===== config.mk =====
export PLATFORM = ihp-sg13g2
export DESIGN_NAME = bcd_scan_mux
export DESIGN_NICKNAME = d
export VERILOG_FILES = /design/src/rtl/seg_pkg.sv /design/src/rtl/scan_prescaler.sv /design/src/rtl/bcd_scan_mux.sv
export SDC_FILE = /design/constraint.sdc
export NUM_CORES = 1
export LEC_CHECK = 0
export ABC_AREA = 1
export BUFFER_PORTS_ARGS = -buffer_cell sg13g2_buf_4
export CAP_MARGIN = 25
export CORE_MARGIN = 22
export CORE_UTILIZATION = 52
export CTS_BUF_LIST = sg13g2_buf_8
export DETAILED_ROUTE_END_ITERATION = 8
export GPL_TIMING_DRIVEN = 0
export PLACE_DENSITY_LB_ADDON = 0.1
export SYNTH_ARGS = -nofsm -noshare
export SYNTH_HDL_FRONTEND = slang
export SYNTH_SLANG_ARGS = --single-unit

===== constraint.sdc =====
create_clock -name clk -period 1.28 [get_ports clk]
set_clock_uncertainty 0.2 [all_clocks]
set_input_delay 0.064 -clock clk [delete_from_list [all_inputs] [get_ports clk]]
set_output_delay 0.064 -clock clk [all_outputs]
set_load 0.02 [all_outputs]

===== src/rtl/seg_pkg.sv =====
// Shared constants and helpers for the 7-segment display blocks.
package seg_pkg;

  localparam logic [3:0] BCD_MAX = 4'd9;
  localparam logic       AN_OFF  = 1'b1;

  function automatic logic bcd_valid(input logic [3:0] n);
    return n <= BCD_MAX;
  endfunction

endpackage


===== src/rtl/scan_prescaler.sv =====
// Free-running slot prescaler: counts 0..TICK_DIV-1 while enabled and
// flags the slot wrap and the leading anti-ghost dead interval.
module scan_prescaler #(
  parameter int unsigned TICK_DIV    = 50000,
  parameter int unsigned DEAD_CYCLES = 16,
  localparam int unsigned PW         = $clog2(TICK_DIV)
) (
  input  logic          clk,
  input  logic          rst,
  input  logic          en,
  output logic [PW-1:0] pre,
  output logic          wrap,
  output logic          dead
);

  assign wrap = en && (pre == PW'(TICK_DIV - 1));
  assign dead = pre < PW'(DEAD_CYCLES);

  always_ff @(posedge clk or posedge rst) begin
    if (rst) begin
      pre <= '0;
    end else if (en) begin
      pre <= wrap ? '0 : pre + 1'b1;
    end
  end

endmodule


===== src/rtl/bcd_scan_mux.sv =====
// Time-multiplexed scanner for an N-digit common-anode display: shadowed
// BCD capture with validation, leading-zero blanking and dead-time strobes.
module bcd_scan_mux
  import seg_pkg::*;
#(
  parameter int unsigned NUM_DIGITS  = 4,
  parameter int unsigned TICK_DIV    = 50000,
  parameter int unsigned DEAD_CYCLES = 16
) (
  input  logic                    clk,
  input  logic                    rst,
  input  logic                    en,
  input  logic                    load,
  input  logic [4*NUM_DIGITS-1:0] digits_in,
  input  logic [NUM_DIGITS-1:0]   dp_in,
  input  logic                    blank_lz,
  output logic [3:0]              bcd_out,
  output logic                    dp_out,
  output logic [NUM_DIGITS-1:0]   an,
  output logic                    bcd_err,
  output logic                    frame_done
);

  localparam int unsigned IW = $clog2(NUM_DIGITS);
  localparam int unsigned PW = $clog2(TICK_DIV);

  logic [NUM_DIGITS-1:0][3:0] shadow, cap_nib;
  logic [NUM_DIGITS-1:0]      dp_shadow, inv_mask, cap_inv, lz_mask, blank_mask;
  logic [NUM_DIGITS-1:0]      an_next;
  logic [IW-1:0]              idx;
  logic [PW-1:0]              pre_unused;
  logic                       wrap, dead, last_digit;

  scan_prescaler #(
    .TICK_DIV   (TICK_DIV),
    .DEAD_CYCLES(DEAD_CYCLES)
  ) u_pre (
    .clk (clk),
    .rst (rst),
    .en  (en),
    .pre (pre_unused),
    .wrap(wrap),
    .dead(dead)
  );

  always_comb begin
    cap_nib = '0;
    cap_inv = '0;
    for (int unsigned i = 0; i < NUM_DIGITS; i++) begin
      if (bcd_valid(digits_in[4*i +: 4])) cap_nib[i] = digits_in[4*i +: 4];
      else                                cap_inv[i] = 1'b1;
    end
  end

  always_ff @(posedge clk or posedge rst) begin
    if (rst) begin
      shadow    <= '0;
      dp_shadow <= '0;
      inv_mask  <= '0;
      bcd_err   <= 1'b0;
    end else if (load) begin
      shadow    <= cap_nib;
      dp_shadow <= dp_in;
      inv_mask  <= cap_inv;
      if (|cap_inv) bcd_err <= 1'b1;
    end
  end

  // Walk from the most significant digit down; a digit stays blankable only
  // while it and everything above it are zero with no decimal point.
  always_comb begin
    logic        zeros_above;
    int unsigned k;
    lz_mask     = '0;
    zeros_above = blank_lz;
    k           = 0;
    for (int unsigned i = 0; i < NUM_DIGITS; i++) begin
      k           = NUM_DIGITS - 1 - i;
      zeros_above = zeros_above && (shadow[k] == 4'd0) && !dp_shadow[k];
      if (k != 0) lz_mask[k] = zeros_above;
    end
  end

  assign blank_mask = inv_mask | lz_mask;
  assign last_digit = (idx == IW'(NUM_DIGITS - 1));

  always_ff @(posedge clk or posedge rst) begin
    if (rst) begin
      idx <= '0;
    end else if (wrap) begin
      idx <= last_digit ? '0 : idx + 1'b1;
    end
  end

  always_comb begin
    an_next = {NUM_DIGITS{AN_OFF}};
    if (en && !dead && !blank_mask[idx]) an_next[idx] = ~AN_OFF;
  end

  always_ff @(posedge clk or posedge rst) begin
    if (rst) begin
      bcd_out    <= '0;
      dp_out     <= 1'b0;
      an         <= {NUM_DIGITS{AN_OFF}};
      frame_done <= 1'b0;
    end else begin
      bcd_out    <= shadow[idx];
      dp_out     <= dp_shadow[idx];
      an         <= an_next;
      frame_done <= wrap && last_digit;
    end
  end

endmodule


==> results of run 1 <==
## worst max-delay path by stage
stage / from / end / slack [ps] / cells after the start
after global placement: u_pre.pre[0] / idx[1] / 10 / 8
after CTS: en / u_pre.pre[11] / 20 / 8
after global routing: u_pre.pre[6] / u_pre.pre[15] / -40 / 8
after floorplan: u_pre.pre[5] / u_pre.pre[15] / 170 / 8
final: digits_in[2] / shadow[2] / 20 / 6
after detailed placement: u_pre.pre[0] / idx[1] / -20 / 8
## sequential cells by signal, indices dropped and copies added, names as in the netlist
| name | flops |
|---|---|
| shadow | 16 |
| inv_mask | 4 |
| bcd_out | 4 |
| frame_done | 1 |
| an | 4 |
| dp_out | 1 |
| dp_shadow | 4 |
| u_pre.pre | 16 |
| bcd_err | 1 |
| idx | 2 |
## layout make-up
type	instances	share of cell area, %
plain buffers	5	0.632
clock buffers	9	3.70
clock inverters	3	0.284
inverters	48	4.64
multi-input cells	163	26.8
flip-flops and latches	53	45.3
repair buffers	80	18.7
## cell usage in the layout, fill, tap and decap left out
cell	netlist	final
dfrbpq_1	53	50
inv_1	46	48
buf_4	0	35
nand2_1	33	32
dlygate4sd3_1	0	25
buf_1	5	22
nor2_1	20	19
nand3_1	17	17
o21ai_1	15	15
a21oi_1	13	13
nor3_1	12	12
nor2b_1	11	11
buf_8	0	9
a22oi_1	7	7
nand2_2	5	6
a21o_1	5	5
xor2_1	5	5
nand4_1	4	4
mux2_1	3	3
nor2_2	2	3
xnor2_1	3	3
inv_2	2	3
dfrbpq_2	0	3
nor3_2	2	2
nor4_1	2	2
buf_2	0	2
nand3b_1	1	1
nor2b_2	1	1
and2_1	1	1
nand2b_1	1	1
dlygate4sd2_1	0	1
## through the flow
stage	setup WS, ps	TNS [ps]	power [mW]
finish	23.8	0	3.84
global route	-41.2	-53.9	3.96
CTS	17.8	0	3.83
detailed placement	-17.2	-17.2	2.87
global placement	9.54	0	2.85
floorplan	173	0	2.73
## worst max-delay path: stages
cell and delay (ps):
dlygate4sd3_1 350, buf_4 90, inv_1 40, nor3_1 100, dlygate4sd3_1 410, a21o_1 70
## routing by layer
layer	GRT usage, %	up-vias	wire length [µm]
Metal1	-	1094	-
Metal2	17.4	884	4780
Metal3	9.85	22	3580
Metal4	0	0	100
Metal5	0	-	0
## power groups by stage
stage	Sequential, mW	Clock [mW]	Combinational [mW]
after floorplan	2.53	0	0.208
after global placement	2.54	0	0.316
after detailed placement	2.54	0	0.332
after CTS	2.52	0.932	0.380
after global routing	2.54	1.00	0.420
final	2.53	0.929	0.381
## kinds of logic (layout without fill, tap and decap cells)
logic type / Yosys count / in the layout / synth area share, %
compound gates: 40 / 40 / 8.89
simple gates: 112 / 112 / 21.8
mux: 3 / 3 / 1.23
flops: 53 / 53 / 58.7
xor+xnor: 8 / 8 / 2.62
buf+inv: 53 / 145 / 6.80
## repair_timing
item | 4_1_cts | 5_1_grt
cloned | 0 | 0
pin swaps | 0 | 2
gates resized for setup | 0 | 7
hold buffers | 27 | 0
setup buffers | 1 | 6
hold endpoints to repair | 30 | 0
setup endpoints to repair | 1 | 11
==> metrics.md, run 1 <==
| Metric | Value |
|---|---|
| Rel. slew slack | `88.3%` |
| Routed len/inst | `23.4 µm` |
| Mapped Avg Cell Area | `16.5 µm²` |
| Critical path launch point type | `primary input` |
| CTS HTree Levels | `3` |
| Share of the synthesized area in the top cell type | `58.7%` |
| Synth cell types | `25` |
| Fin util | `68.7%` |
| Arr. time, crit path | `1120 ps` |
| Yosys reg bits | `53` |
| CP max FO | `2` |
| First-pass GRT wire length | `13.1 mm` |
| Inst Count DP | `316` |
| Cell taking the most area after synthesis | `dfrbpq_1` |
| Final Hold Fails | `0` |
| First drt pass iteration count | `4` |
| Pleak | `207 nW` |
| Maximum vdd ir drop | `7.91 mV` |
| Hold EP | `shadow[4]` |
| Dpl hpwl | `6.12 mm` |
| Reg power frac | `65.9%` |
| Final setup viols | `0` |
| Layout cell share with drive strength beyond 1 | `17.7%` |
| Main flop type after synthesis | `dfrbpq_1` |
| Syn Std Cell Area | `4430 µm²` |
| Register Area | `2600 µm²` |
| Int Pwr | `3.17 mW` |
| Initial antenna violation count | `0` |
| Core box area | `8360 µm²` |
| Clock Sink Count | `53` |
| Sequential element share of the synthesized area | `58.7%` |
| Nets | `385` |
| Cell with the most instances after synthesis | `dfrbpq_1` |
| Synth area leaders | `dfrbpq_1 59%, inv_1 5.7%, nand2_1 5.4%` |
| CP Class | `in -> reg` |
| GRT Residual Overflow | `0` |
| Placed cell area | `5020 µm²` |
| Area grow syn2layout | `29.7%` |
| Rows | `24` |
| Skew-Pair Late Insertion Delay | `180 ps` |
| Routability-driven placement congestion ratio | `0.504` |
| Die ar. | `18,600 µm²` |
| Clock Pin Slew Worst Setup and Hold Paths | `30 ps` |
| Pwr dens | `668 nW/µm²` |
| Root buf cell | `buf_8` |
| Largest net degree at the start of global routing | `9` |
| Switching part of the total | `17.3%` |
| Total Wirelength | `8.46 mm` |
| YS warnings | `1` |
| Die width | `136 µm` |
| Multi-input logic area | `1540 µm²` |
| Layout fillers | `392` |
| Number of global-route vias before repair | `2,088` |
| Max-cap violations | `0` |
| Run status | `finished clean` |
| Num CTS Buffers | `9` |
| TAP cells | `0` |
| DRT iter0 DRCs | `117` |
| Diode count | `0` |
| Final period util | `98.1%` |
| Max Root-Sink Buffers | `2` |
| Die Ht | `136 µm` |
| ANT nets after route | `0` |
| Min-delay src | `load` |
| Port buffer count | `34` |
| Syn nets | `294` |
| Required @ worst endpoint | `1140 ps` |
| Residual DRC | `0` |
| Fmax | `796 MHz` |
| Routed vias/inst | `5.54` |
| Pins over their fanout limit | `0` |
| RR Endpoint | `u_pre.pre[11]` |
| Worst Hold Class | `in -> reg` |
| Hold path depth | `3` |
| Sw power | `663 µW` |
| IO Count | `36` |
| Reg2reg start | `u_pre.pre[1]` |
| Vias | `2,000` |
| Depth of the most critical reg-to-reg path | `8` |
| Tightest Pin Transition | `292 ps` |
| Syn Inst Count | `269` |
| Critical Path Sink Type | `flip-flop` |
| Final Instance Area | `5740 µm²` |
| Max-slew violation count | `0` |
| R2r setup slk | `70 ps` |
| Post-synth top cells | `53 x dfrbpq_1, 46 x inv_1, 33 x nand2_1, 20 x nor2_1, 17 x nand3_1` |
| Post-route minimum period | `1260 ps` |
| Initial cell density of the core | `53.0%` |
| TritonCTS clock tree | `done` |
| Clock share of power | `24.2%` |
| Layout Cells excl Fill | `361` |
| GRT Overall Usage | `6.57%` |
| RSZ-0062 raised after global routing | `yes` |
| Hold WS | `11.9 ps` |
| Power share of the combinational group | `9.9%` |
Power figures use the tool's default switching activity.
==> run 2, diff against run 1 <==
--- a/config.mk
+++ b/config.mk
@@ -8,12 +8,13 @@
 export ABC_AREA = 1
 export BUFFER_PORTS_ARGS = -buffer_cell sg13g2_buf_4
 export CAP_MARGIN = 25
+export CORE_ASPECT_RATIO = 0.9
 export CORE_MARGIN = 22
 export CORE_UTILIZATION = 52
 export CTS_BUF_LIST = sg13g2_buf_8
 export DETAILED_ROUTE_END_ITERATION = 8
 export GPL_TIMING_DRIVEN = 0
-export PLACE_DENSITY_LB_ADDON = 0.1
+export PLACE_DENSITY = 0.79
 export SYNTH_ARGS = -nofsm -noshare
 export SYNTH_HDL_FRONTEND = slang
 export SYNTH_SLANG_ARGS = --single-unit
==> run 2 against run 1 <==
  * Clock power decreased by 2.5%
  * Fmax up 2.1%
  * Combinational power is 4% higher
  * First-iteration DRC count shrank 32%
  * Design area rose by 1.2%
  * Non-clock buffer count increased by 4
  * Register-to-register slack barely moved
  * Routed wire length up 3.7%
  * Hold slack better by 12 ps
==> metrics.md, run 2 (synthesis results as in run 1) <==
| Metric | Value |
|---|---|
| Metal4 wire len | `454 µm (+350%)` |
| Final Hold Fails | `0 (unchanged)` |
| Dpl ws | `-3.60 ps (+13.6 ps)` |
| Largest net degree at the start of global routing | `9 (unchanged)` |
| Metal3 WL | `3.72 mm (+3.9%)` |
| Setup ws final | `49.3 ps (+25.4 ps)` |
| Pins over their fanout limit | `0 (unchanged)` |
| Final Instance Area | `5810 µm² (+1.2%)` |
| Layout Cells excl Fill | `365 (+1.1%)` |
| Core box area | `8060 µm² (-3.6%)` |
| Die width | `141 µm (+3.7%)` |
| TAP cells | `0 (unchanged)` |
| Pleak | `188 nW (-9.1%)` |
| Max-slew violation count | `0 (unchanged)` |
| Run status | `finished clean` |
| Top Family by Delay on Critical Path | `buffers and inverters` |
| Layout fillers | `350 (-11%)` |
| Routed len/inst | `24.0 µm (+2.6%)` |
| Dpl hpwl | `6.32 mm (+3.2%)` |
| Die ar. | `18,600 µm² (about the same)` |
| Pwr dens | `660 nW/µm² (-1.1%)` |
| First drt pass iteration count | `4 (unchanged)` |
| Inst Count DP | `317 (+0.32%)` |
| Diode count | `0 (unchanged)` |
| ANT nets after route | `0 (unchanged)` |
| WP buf/inv | `4 (unchanged)` |
| Final setup viols | `0 (unchanged)` |
| Post-route minimum period | `1230 ps (-25.4 ps)` |
| Num CTS Buffers | `9 (unchanged)` |
| Initial antenna violation count | `0 (unchanged)` |
| Routability-driven placement congestion ratio | `0.522 (+3.5%)` |
| Rel. slew slack | `86.7% (-1.7 points)` |
| CTS HTree Levels | `3 (unchanged)` |
| Largest registers | `shadow: 16 flops, u_pre.pre: 16 flops` |
| Register Area | `2600 µm² (about the same)` |
| Most common cell after layout, fill and taps aside | `dfrbpq_1` |
| CP Class | `in -> reg` |
| Rows | `22 (-8.3%)` |
| Skew-Pair Late Insertion Delay | `170 ps (about the same)` |
| IO Count | `36 (unchanged)` |
| Routed vias/inst | `5.73 (+3.4%)` |
| Layout cell share with drive strength beyond 1 | `18.4% (+0.63 points)` |
| Final period util | `96.2% (-2.0 points)` |
| Clock Sink Count | `53 (unchanged)` |
| Number of global-route vias before repair | `2,049 (-1.9%)` |
| Max Root-Sink Buffers | `2 (unchanged)` |
| Placed cell area | `5020 µm² (+0.14%)` |
| First-pass GRT wire length | `13.4 mm (+2.6%)` |
| Die Ht | `132 µm (-3.5%)` |
| Critical Path Sink Type | `flip-flop` |
| Residual DRC | `0 (unchanged)` |
| TritonCTS clock tree | `done` |
| Multi-input logic area | `1540 µm² (+0.47%)` |
| Clock Pin Slew Worst Setup and Hold Paths | `30 ps (about the same)` |
| Required @ worst endpoint | `1130 ps (about the same)` |
| Tightest Pin Transition | `334 ps (+42.2 ps)` |
| Hold WS | `23.7 ps (+11.8 ps)` |
| Max-cap violations | `0 (unchanged)` |
| Commonest cells after routing, fill and taps aside | `49 x dfrbpq_1, 48 x inv_1, 34 x buf_4` |
| Fmax | `813 MHz (+2.1%)` |
| Area grow syn2layout | `31.3%` |
| CP max FO | `3 (+1)` |
| WL Metal2 | `4.60 mm (-3.8%)` |
| Setup tns final | `0 ps (unchanged)` |
| Arr. time, crit path | `1080 ps (-40 ps)` |
| GRT Residual Overflow | `0 (unchanged)` |
| Fin util | `72.1% (+3.4 points)` |
| Initial cell density of the core | `54.9% (+2.0 points)` |
| Vias | `2,090 (+4.5%)` |
| DRT iter0 DRCs | `79 (-32%)` |
| Design Power | `3.84 mW (about the same)` |
| Worst Hold Class | `in -> reg` |
| Total Wirelength | `8.77 mm (+3.7%)` |
| Nets | `389 (+1.0%)` |
| Crit-path cells | `dlygate4sd3_1 -> buf_4 -> inv_1 -> nand3_1 -> dlygate4sd3_1 -> o21ai_1` |
| GRT Overall Usage | `6.65% (+0.082 points)` |
| Maximum vdd ir drop | `8.13 mV (+2.8%)` |
| Port buffer count | `34 (unchanged)` |
| Root buf cell | `buf_8` |
| Critical path launch point type | `primary input` |
| Slowest-stage cell, CP | `dlygate4sd3_1` |
| Crit-path max cell delay | `400 ps (about the same)` |
| CP most frequent cell | `dlygate4sd3_1` |
run 2: cell type report:
| class | instances | share of cell area (%) |
|---|---|---|
| sequential | 53 | 44.8 |
| multi-input combinational | 163 | 26.6 |
| timing repair buffer | 84 | 19.5 |
| inverter | 48 | 4.59 |
| clock buffer | 9 | 3.65 |
| buffer | 5 | 0.624 |
| clock inverter | 3 | 0.281 |
run 2: final timing paths:
kind	start	end	slack [ps]	cells after the start
hold reg to reg	u_pre.pre[3]	u_pre.pre[3]	90	1
min in group asynchronous	rst	shadow[15]	200	4
setup / recovery	digits_in[11]	shadow[10]	50	6
hold / removal	en	u_pre.pre[12]	20	6
max in group asynchronous	rst	u_pre.pre[5]	560	4
setup reg to reg	u_pre.pre[1]	u_pre.pre[11]	60	8
run 2: power by group:
part	internal [mW]	switching (mW)	total (mW)
sequential	2.45	0.0909	2.54
combinational	0.217	0.180	0.397
clock	0.524	0.382	0.906
run 2: worst register-to-register path, stage by stage, from the launching register on:
cell,delay (ps)
dfrbpq_1,210
nand2_2,60
nor2_2,100
nand2_2,90
inv_2,50
nand2_2,80
nor3_2,150
nand2_1,80
xnor2_1,90
run 2: timing repair:
item / CTS / global route
hold endpoints to repair: 30 / 3
cloned: 0 / 0
setup buffers: 1 / 5
setup endpoints to repair: 1 / 14
resized for setup: 0 / 10
pin swaps: 1 / 3
hold buffers: 30 / 2
run 2: metal layers:
metal / up-vias / part of all wire, % / track usage (%)
Metal1: 1099 / - / -
Metal3: 72 / 42 / 10.2
Metal2: 919 / 52 / 16.8
Metal5: - / 0 / 0
Metal4: 0 / 5.2 / 0.347
==> run 3, diff against run 2 <==
--- a/config.mk
+++ b/config.mk
@@ -7,10 +7,10 @@
 export LEC_CHECK = 0
 export ABC_AREA = 1
 export BUFFER_PORTS_ARGS = -buffer_cell sg13g2_buf_4
-export CAP_MARGIN = 25
+export CAP_MARGIN = 20
 export CORE_ASPECT_RATIO = 0.9
 export CORE_MARGIN = 22
-export CORE_UTILIZATION = 52
+export CORE_UTILIZATION = 55
 export CTS_BUF_LIST = sg13g2_buf_8
 export DETAILED_ROUTE_END_ITERATION = 8
 export GPL_TIMING_DRIVEN = 0
==> constraint.sdc (replaced) <==
create_clock -name clk -period 1.17 [get_ports clk]
set_clock_uncertainty 0.2 [all_clocks]
set_input_delay 0.1755 -clock clk [delete_from_list [all_inputs] [get_ports clk]]
set_output_delay 0.1755 -clock clk [all_outputs]
set_load 0.02 [all_outputs]
==> run 3 against run 2 <==
  * The run now ends with negative setup slack unresolved
  * Utilization is 2.2 points higher
  * Sequential power is 9.1% higher
  * Cell count is 0.27% higher
  * Worst setup slack worse by 87 ps
  * Critical path type is now reg -> reg
  * Largest power group unchanged
==> metrics.md, run 3 (synthesis results as in run 1) <==
| Metric | Value |
|---|---|
| Max Root-Sink Buffers | `2 (unchanged)` |
| Rows | `22 (unchanged)` |
| DRT iter0 DRCs | `107 (+35%)` |
| Num CTS Buffers | `9 (unchanged)` |
| Post-route minimum period | `1210 ps` |
| Crit-path max cell delay | `190 ps (-210 ps)` |
| TAP cells | `0 (unchanged)` |
| Layout cell share with drive strength beyond 1 | `25.4% (+7.1 points)` |
| Violated checks | `negative setup slack` |
| Pwr dens | `726 nW/µm² (+10%)` |
| Core box area | `7820 µm² (-3.0%)` |
| Placed cell area | `5020 µm² (unchanged)` |
| Die width | `139 µm (-1.9%)` |
| Tightest Pin Transition | `276 ps (-58.7 ps)` |
| Routed vias/inst | `5.74 (+0.25%)` |
| Max-cap violations | `0 (unchanged)` |
| Nets | `390 (+0.26%)` |
| Maximum vdd ir drop | `7.81 mV (-4.0%)` |
| CTS HTree Levels | `3 (unchanged)` |
| Final Instance Area | `5820 µm² (about the same)` |
| Final setup viols | `5 (+5)` |
| Int Pwr | `3.50 mW (+9.8%)` |
| Commonest cells after routing, fill and taps aside | `47 x inv_1, 42 x dfrbpq_1, 34 x buf_1, 34 x buf_4, 26 x nand2_1` |
| RR Endpoint | `idx[0]` |
| WP buf/inv | `3 (-1)` |
| Pins over their fanout limit | `0 (unchanged)` |
| TritonCTS clock tree | `done` |
| Switching part of the total | `17.2% (+0.21 points)` |
| Area grow syn2layout | `31.4% (about the same)` |
| Reg power frac | `65.6% (-0.5 points)` |
| Rel. slew slack | `89.0% (+2.3 points)` |
| Design Power | `4.22 mW (+10%)` |
| Largest registers | `shadow: 16 flops, u_pre.pre: 16 flops` |
| GRT Residual Overflow | `0 (unchanged)` |
| Required @ worst endpoint | `1030 ps (-100 ps)` |
| Crit-path cells | `nand2_2 -> nor2_2 -> nand2_2 -> inv_2 -> nand3_1 -> buf_2 -> buf_2 -> xnor2_1` |
| CP max FO | `3 (unchanged)` |
| R2r setup slk | `-40 ps (-100 ps)` |
| Hold EP | `shadow[3]` |
| First-pass GRT wire length | `12.9 mm (-3.7%)` |
| Run status | `finished, violations left` |
| Min-delay src | `digits_in[2]` |
| Number of global-route vias before repair | `2,027 (-1.1%)` |
| Largest net degree at the start of global routing | `9 (unchanged)` |
| Vias | `2,101 (+0.53%)` |
| Most common cell after layout, fill and taps aside | `inv_1` |
| Root buf cell | `buf_8` |
| Sw power | `727 µW (+11%)` |
| Slowest-stage cell, CP | `dfrbpq_2` |
| Die ar. | `17,900 µm² (-3.7%)` |
| Power share of the combinational group | `10.8% (+0.5 points)` |
| Hold path depth | `3 (-3)` |
| Dpl hpwl | `6.12 mm (-3.1%)` |
| Critical Path Sink Type | `flip-flop` |
| Setup ws final | `-38.1 ps (-87.3 ps)` |
| First drt pass iteration count | `4 (unchanged)` |
| Fin util | `74.3% (+2.2 points)` |
| Register Area | `2620 µm² (+0.49%)` |
| Routability-driven placement congestion ratio | `0.509 (-2.5%)` |
| ANT nets after route | `0 (unchanged)` |
| Port buffer count | `34 (unchanged)` |
| Fmax | `828 MHz` |
| Residual DRC | `0 (unchanged)` |
| Final period util | `103%` |
| Reg2reg start | `u_pre.pre[3]` |
| Layout fillers | `336 (-4.0%)` |
| Die Ht | `129 µm (-1.8%)` |
| Total Wirelength | `8.39 mm (-4.4%)` |
| Arr. time, crit path | `1060 ps (-20 ps)` |
| Top Family by Delay on Critical Path | `simple AND/OR/NAND/NOR gates` |
| Setup tns final | `-59.9 ps (-59.9 ps)` |
| Initial cell density of the core | `56.6% (+1.7 points)` |
| Worst Hold Class | `in -> reg` |
| RSZ-0062 raised after global routing | `yes` |
| Skew-Pair Late Insertion Delay | `180 ps (about the same)` |
| IO Count | `36 (unchanged)` |
| Initial antenna violation count | `0 (unchanged)` |
| Max-slew violation count | `0 (unchanged)` |
| CP Class | `reg -> reg` |
| Diode count | `0 (unchanged)` |
| Clock Pin Slew Worst Setup and Hold Paths | `30 ps (about the same)` |
| Clock Sink Count | `53 (unchanged)` |
| Routed len/inst | `22.9 µm (-4.6%)` |
| Depth of the most critical reg-to-reg path | `8 (unchanged)` |
| Pleak | `171 nW (-9.0%)` |
| Multi-input logic area | `1620 µm² (+4.9%)` |
| GRT Overall Usage | `6.68% (+0.025 points)` |
| Critical path launch point type | `flip-flop` |
| Clock share of power | `23.5% (about the same)` |
| Final Hold Fails | `0 (unchanged)` |
==> run 3: changes by cell type in the layout (fill, tap and decap cells not counted), moves of 7 or more <==
cell / delta
dfrbpq_2: +7
buf_1: +12
dlygate4sd3_1: -13
dfrbpq_1: -7
==> run 3: worst max-delay path by stage <==
stage / endpoint / cells past startpoint / from / slack (ps)
6_report: idx[0] / 8 / u_pre.pre[3] / -40
5_1_grt: idx[0] / 8 / u_pre.pre[3] / -80
4_1_cts: u_pre.pre[11] / 8 / u_pre.pre[0] / -7
3_5_place_dp: idx[1] / 6 / u_pre.pre[10] / -110
3_3_place_gp: dp_shadow[3] / 2 / rst / -90
2_1_floorplan: u_pre.pre[15] / 8 / u_pre.pre[5] / 60
==> run 3: power groups by stage <==
stage          Clock (mW)  Sequential (mW)  Combinational (mW)
6_report            0.994             2.77               0.458
5_1_grt              1.06             2.78               0.505
4_1_cts              1.01             2.78               0.405
3_5_place_dp            0             2.78               0.368
3_3_place_gp            0             2.78               0.337
2_1_floorplan           0             2.76               0.228
==> run 3: routing by layer <==
metal   track usage (%)  routed length (µm)  vias up
Metal5                0                   2        -
Metal3             9.84                3640       75
Metal1                -                   -     1105
Metal2             18.0                4390      919
Metal4            0.110                 358        2
==> run 3: area by class of cell <==
type | count | area share (%)
Buffer | 5 | 0.624
Clock buffer | 9 | 3.65
Clock inverter | 3 | 0.281
Inverter | 48 | 4.68
Multi-Input combinational cell | 163 | 27.9
Sequential cell | 53 | 45.0
Timing Repair Buffer | 85 | 17.9
==> run 3: timing repair <==
action,4_1_cts,5_1_grt
setup buffers,6,14
gates resized for setup,12,24
hold endpoints to repair,17,0
hold buffers,17,0
pin swaps,5,17
setup endpoints to repair,14,17
==> run 3: worst min-delay path, delay by kind of cell <==
family / cells / cell delay (ps)
buf+inv: 1 / 70
simple gates: 1 / 40
compound gates: 1 / 70
==> run 3: per-stage QoR <==
stage                     cells  hold WS, ps  setup WS, ps
final                       366         8.55         -38.1
after global routing        366         2.37         -84.6
after CTS                   352        0.690         -7.41
after detailed placement    317         83.5          -106
after global placement      303         73.8         -92.3
after floorplan             269         48.7          63.3
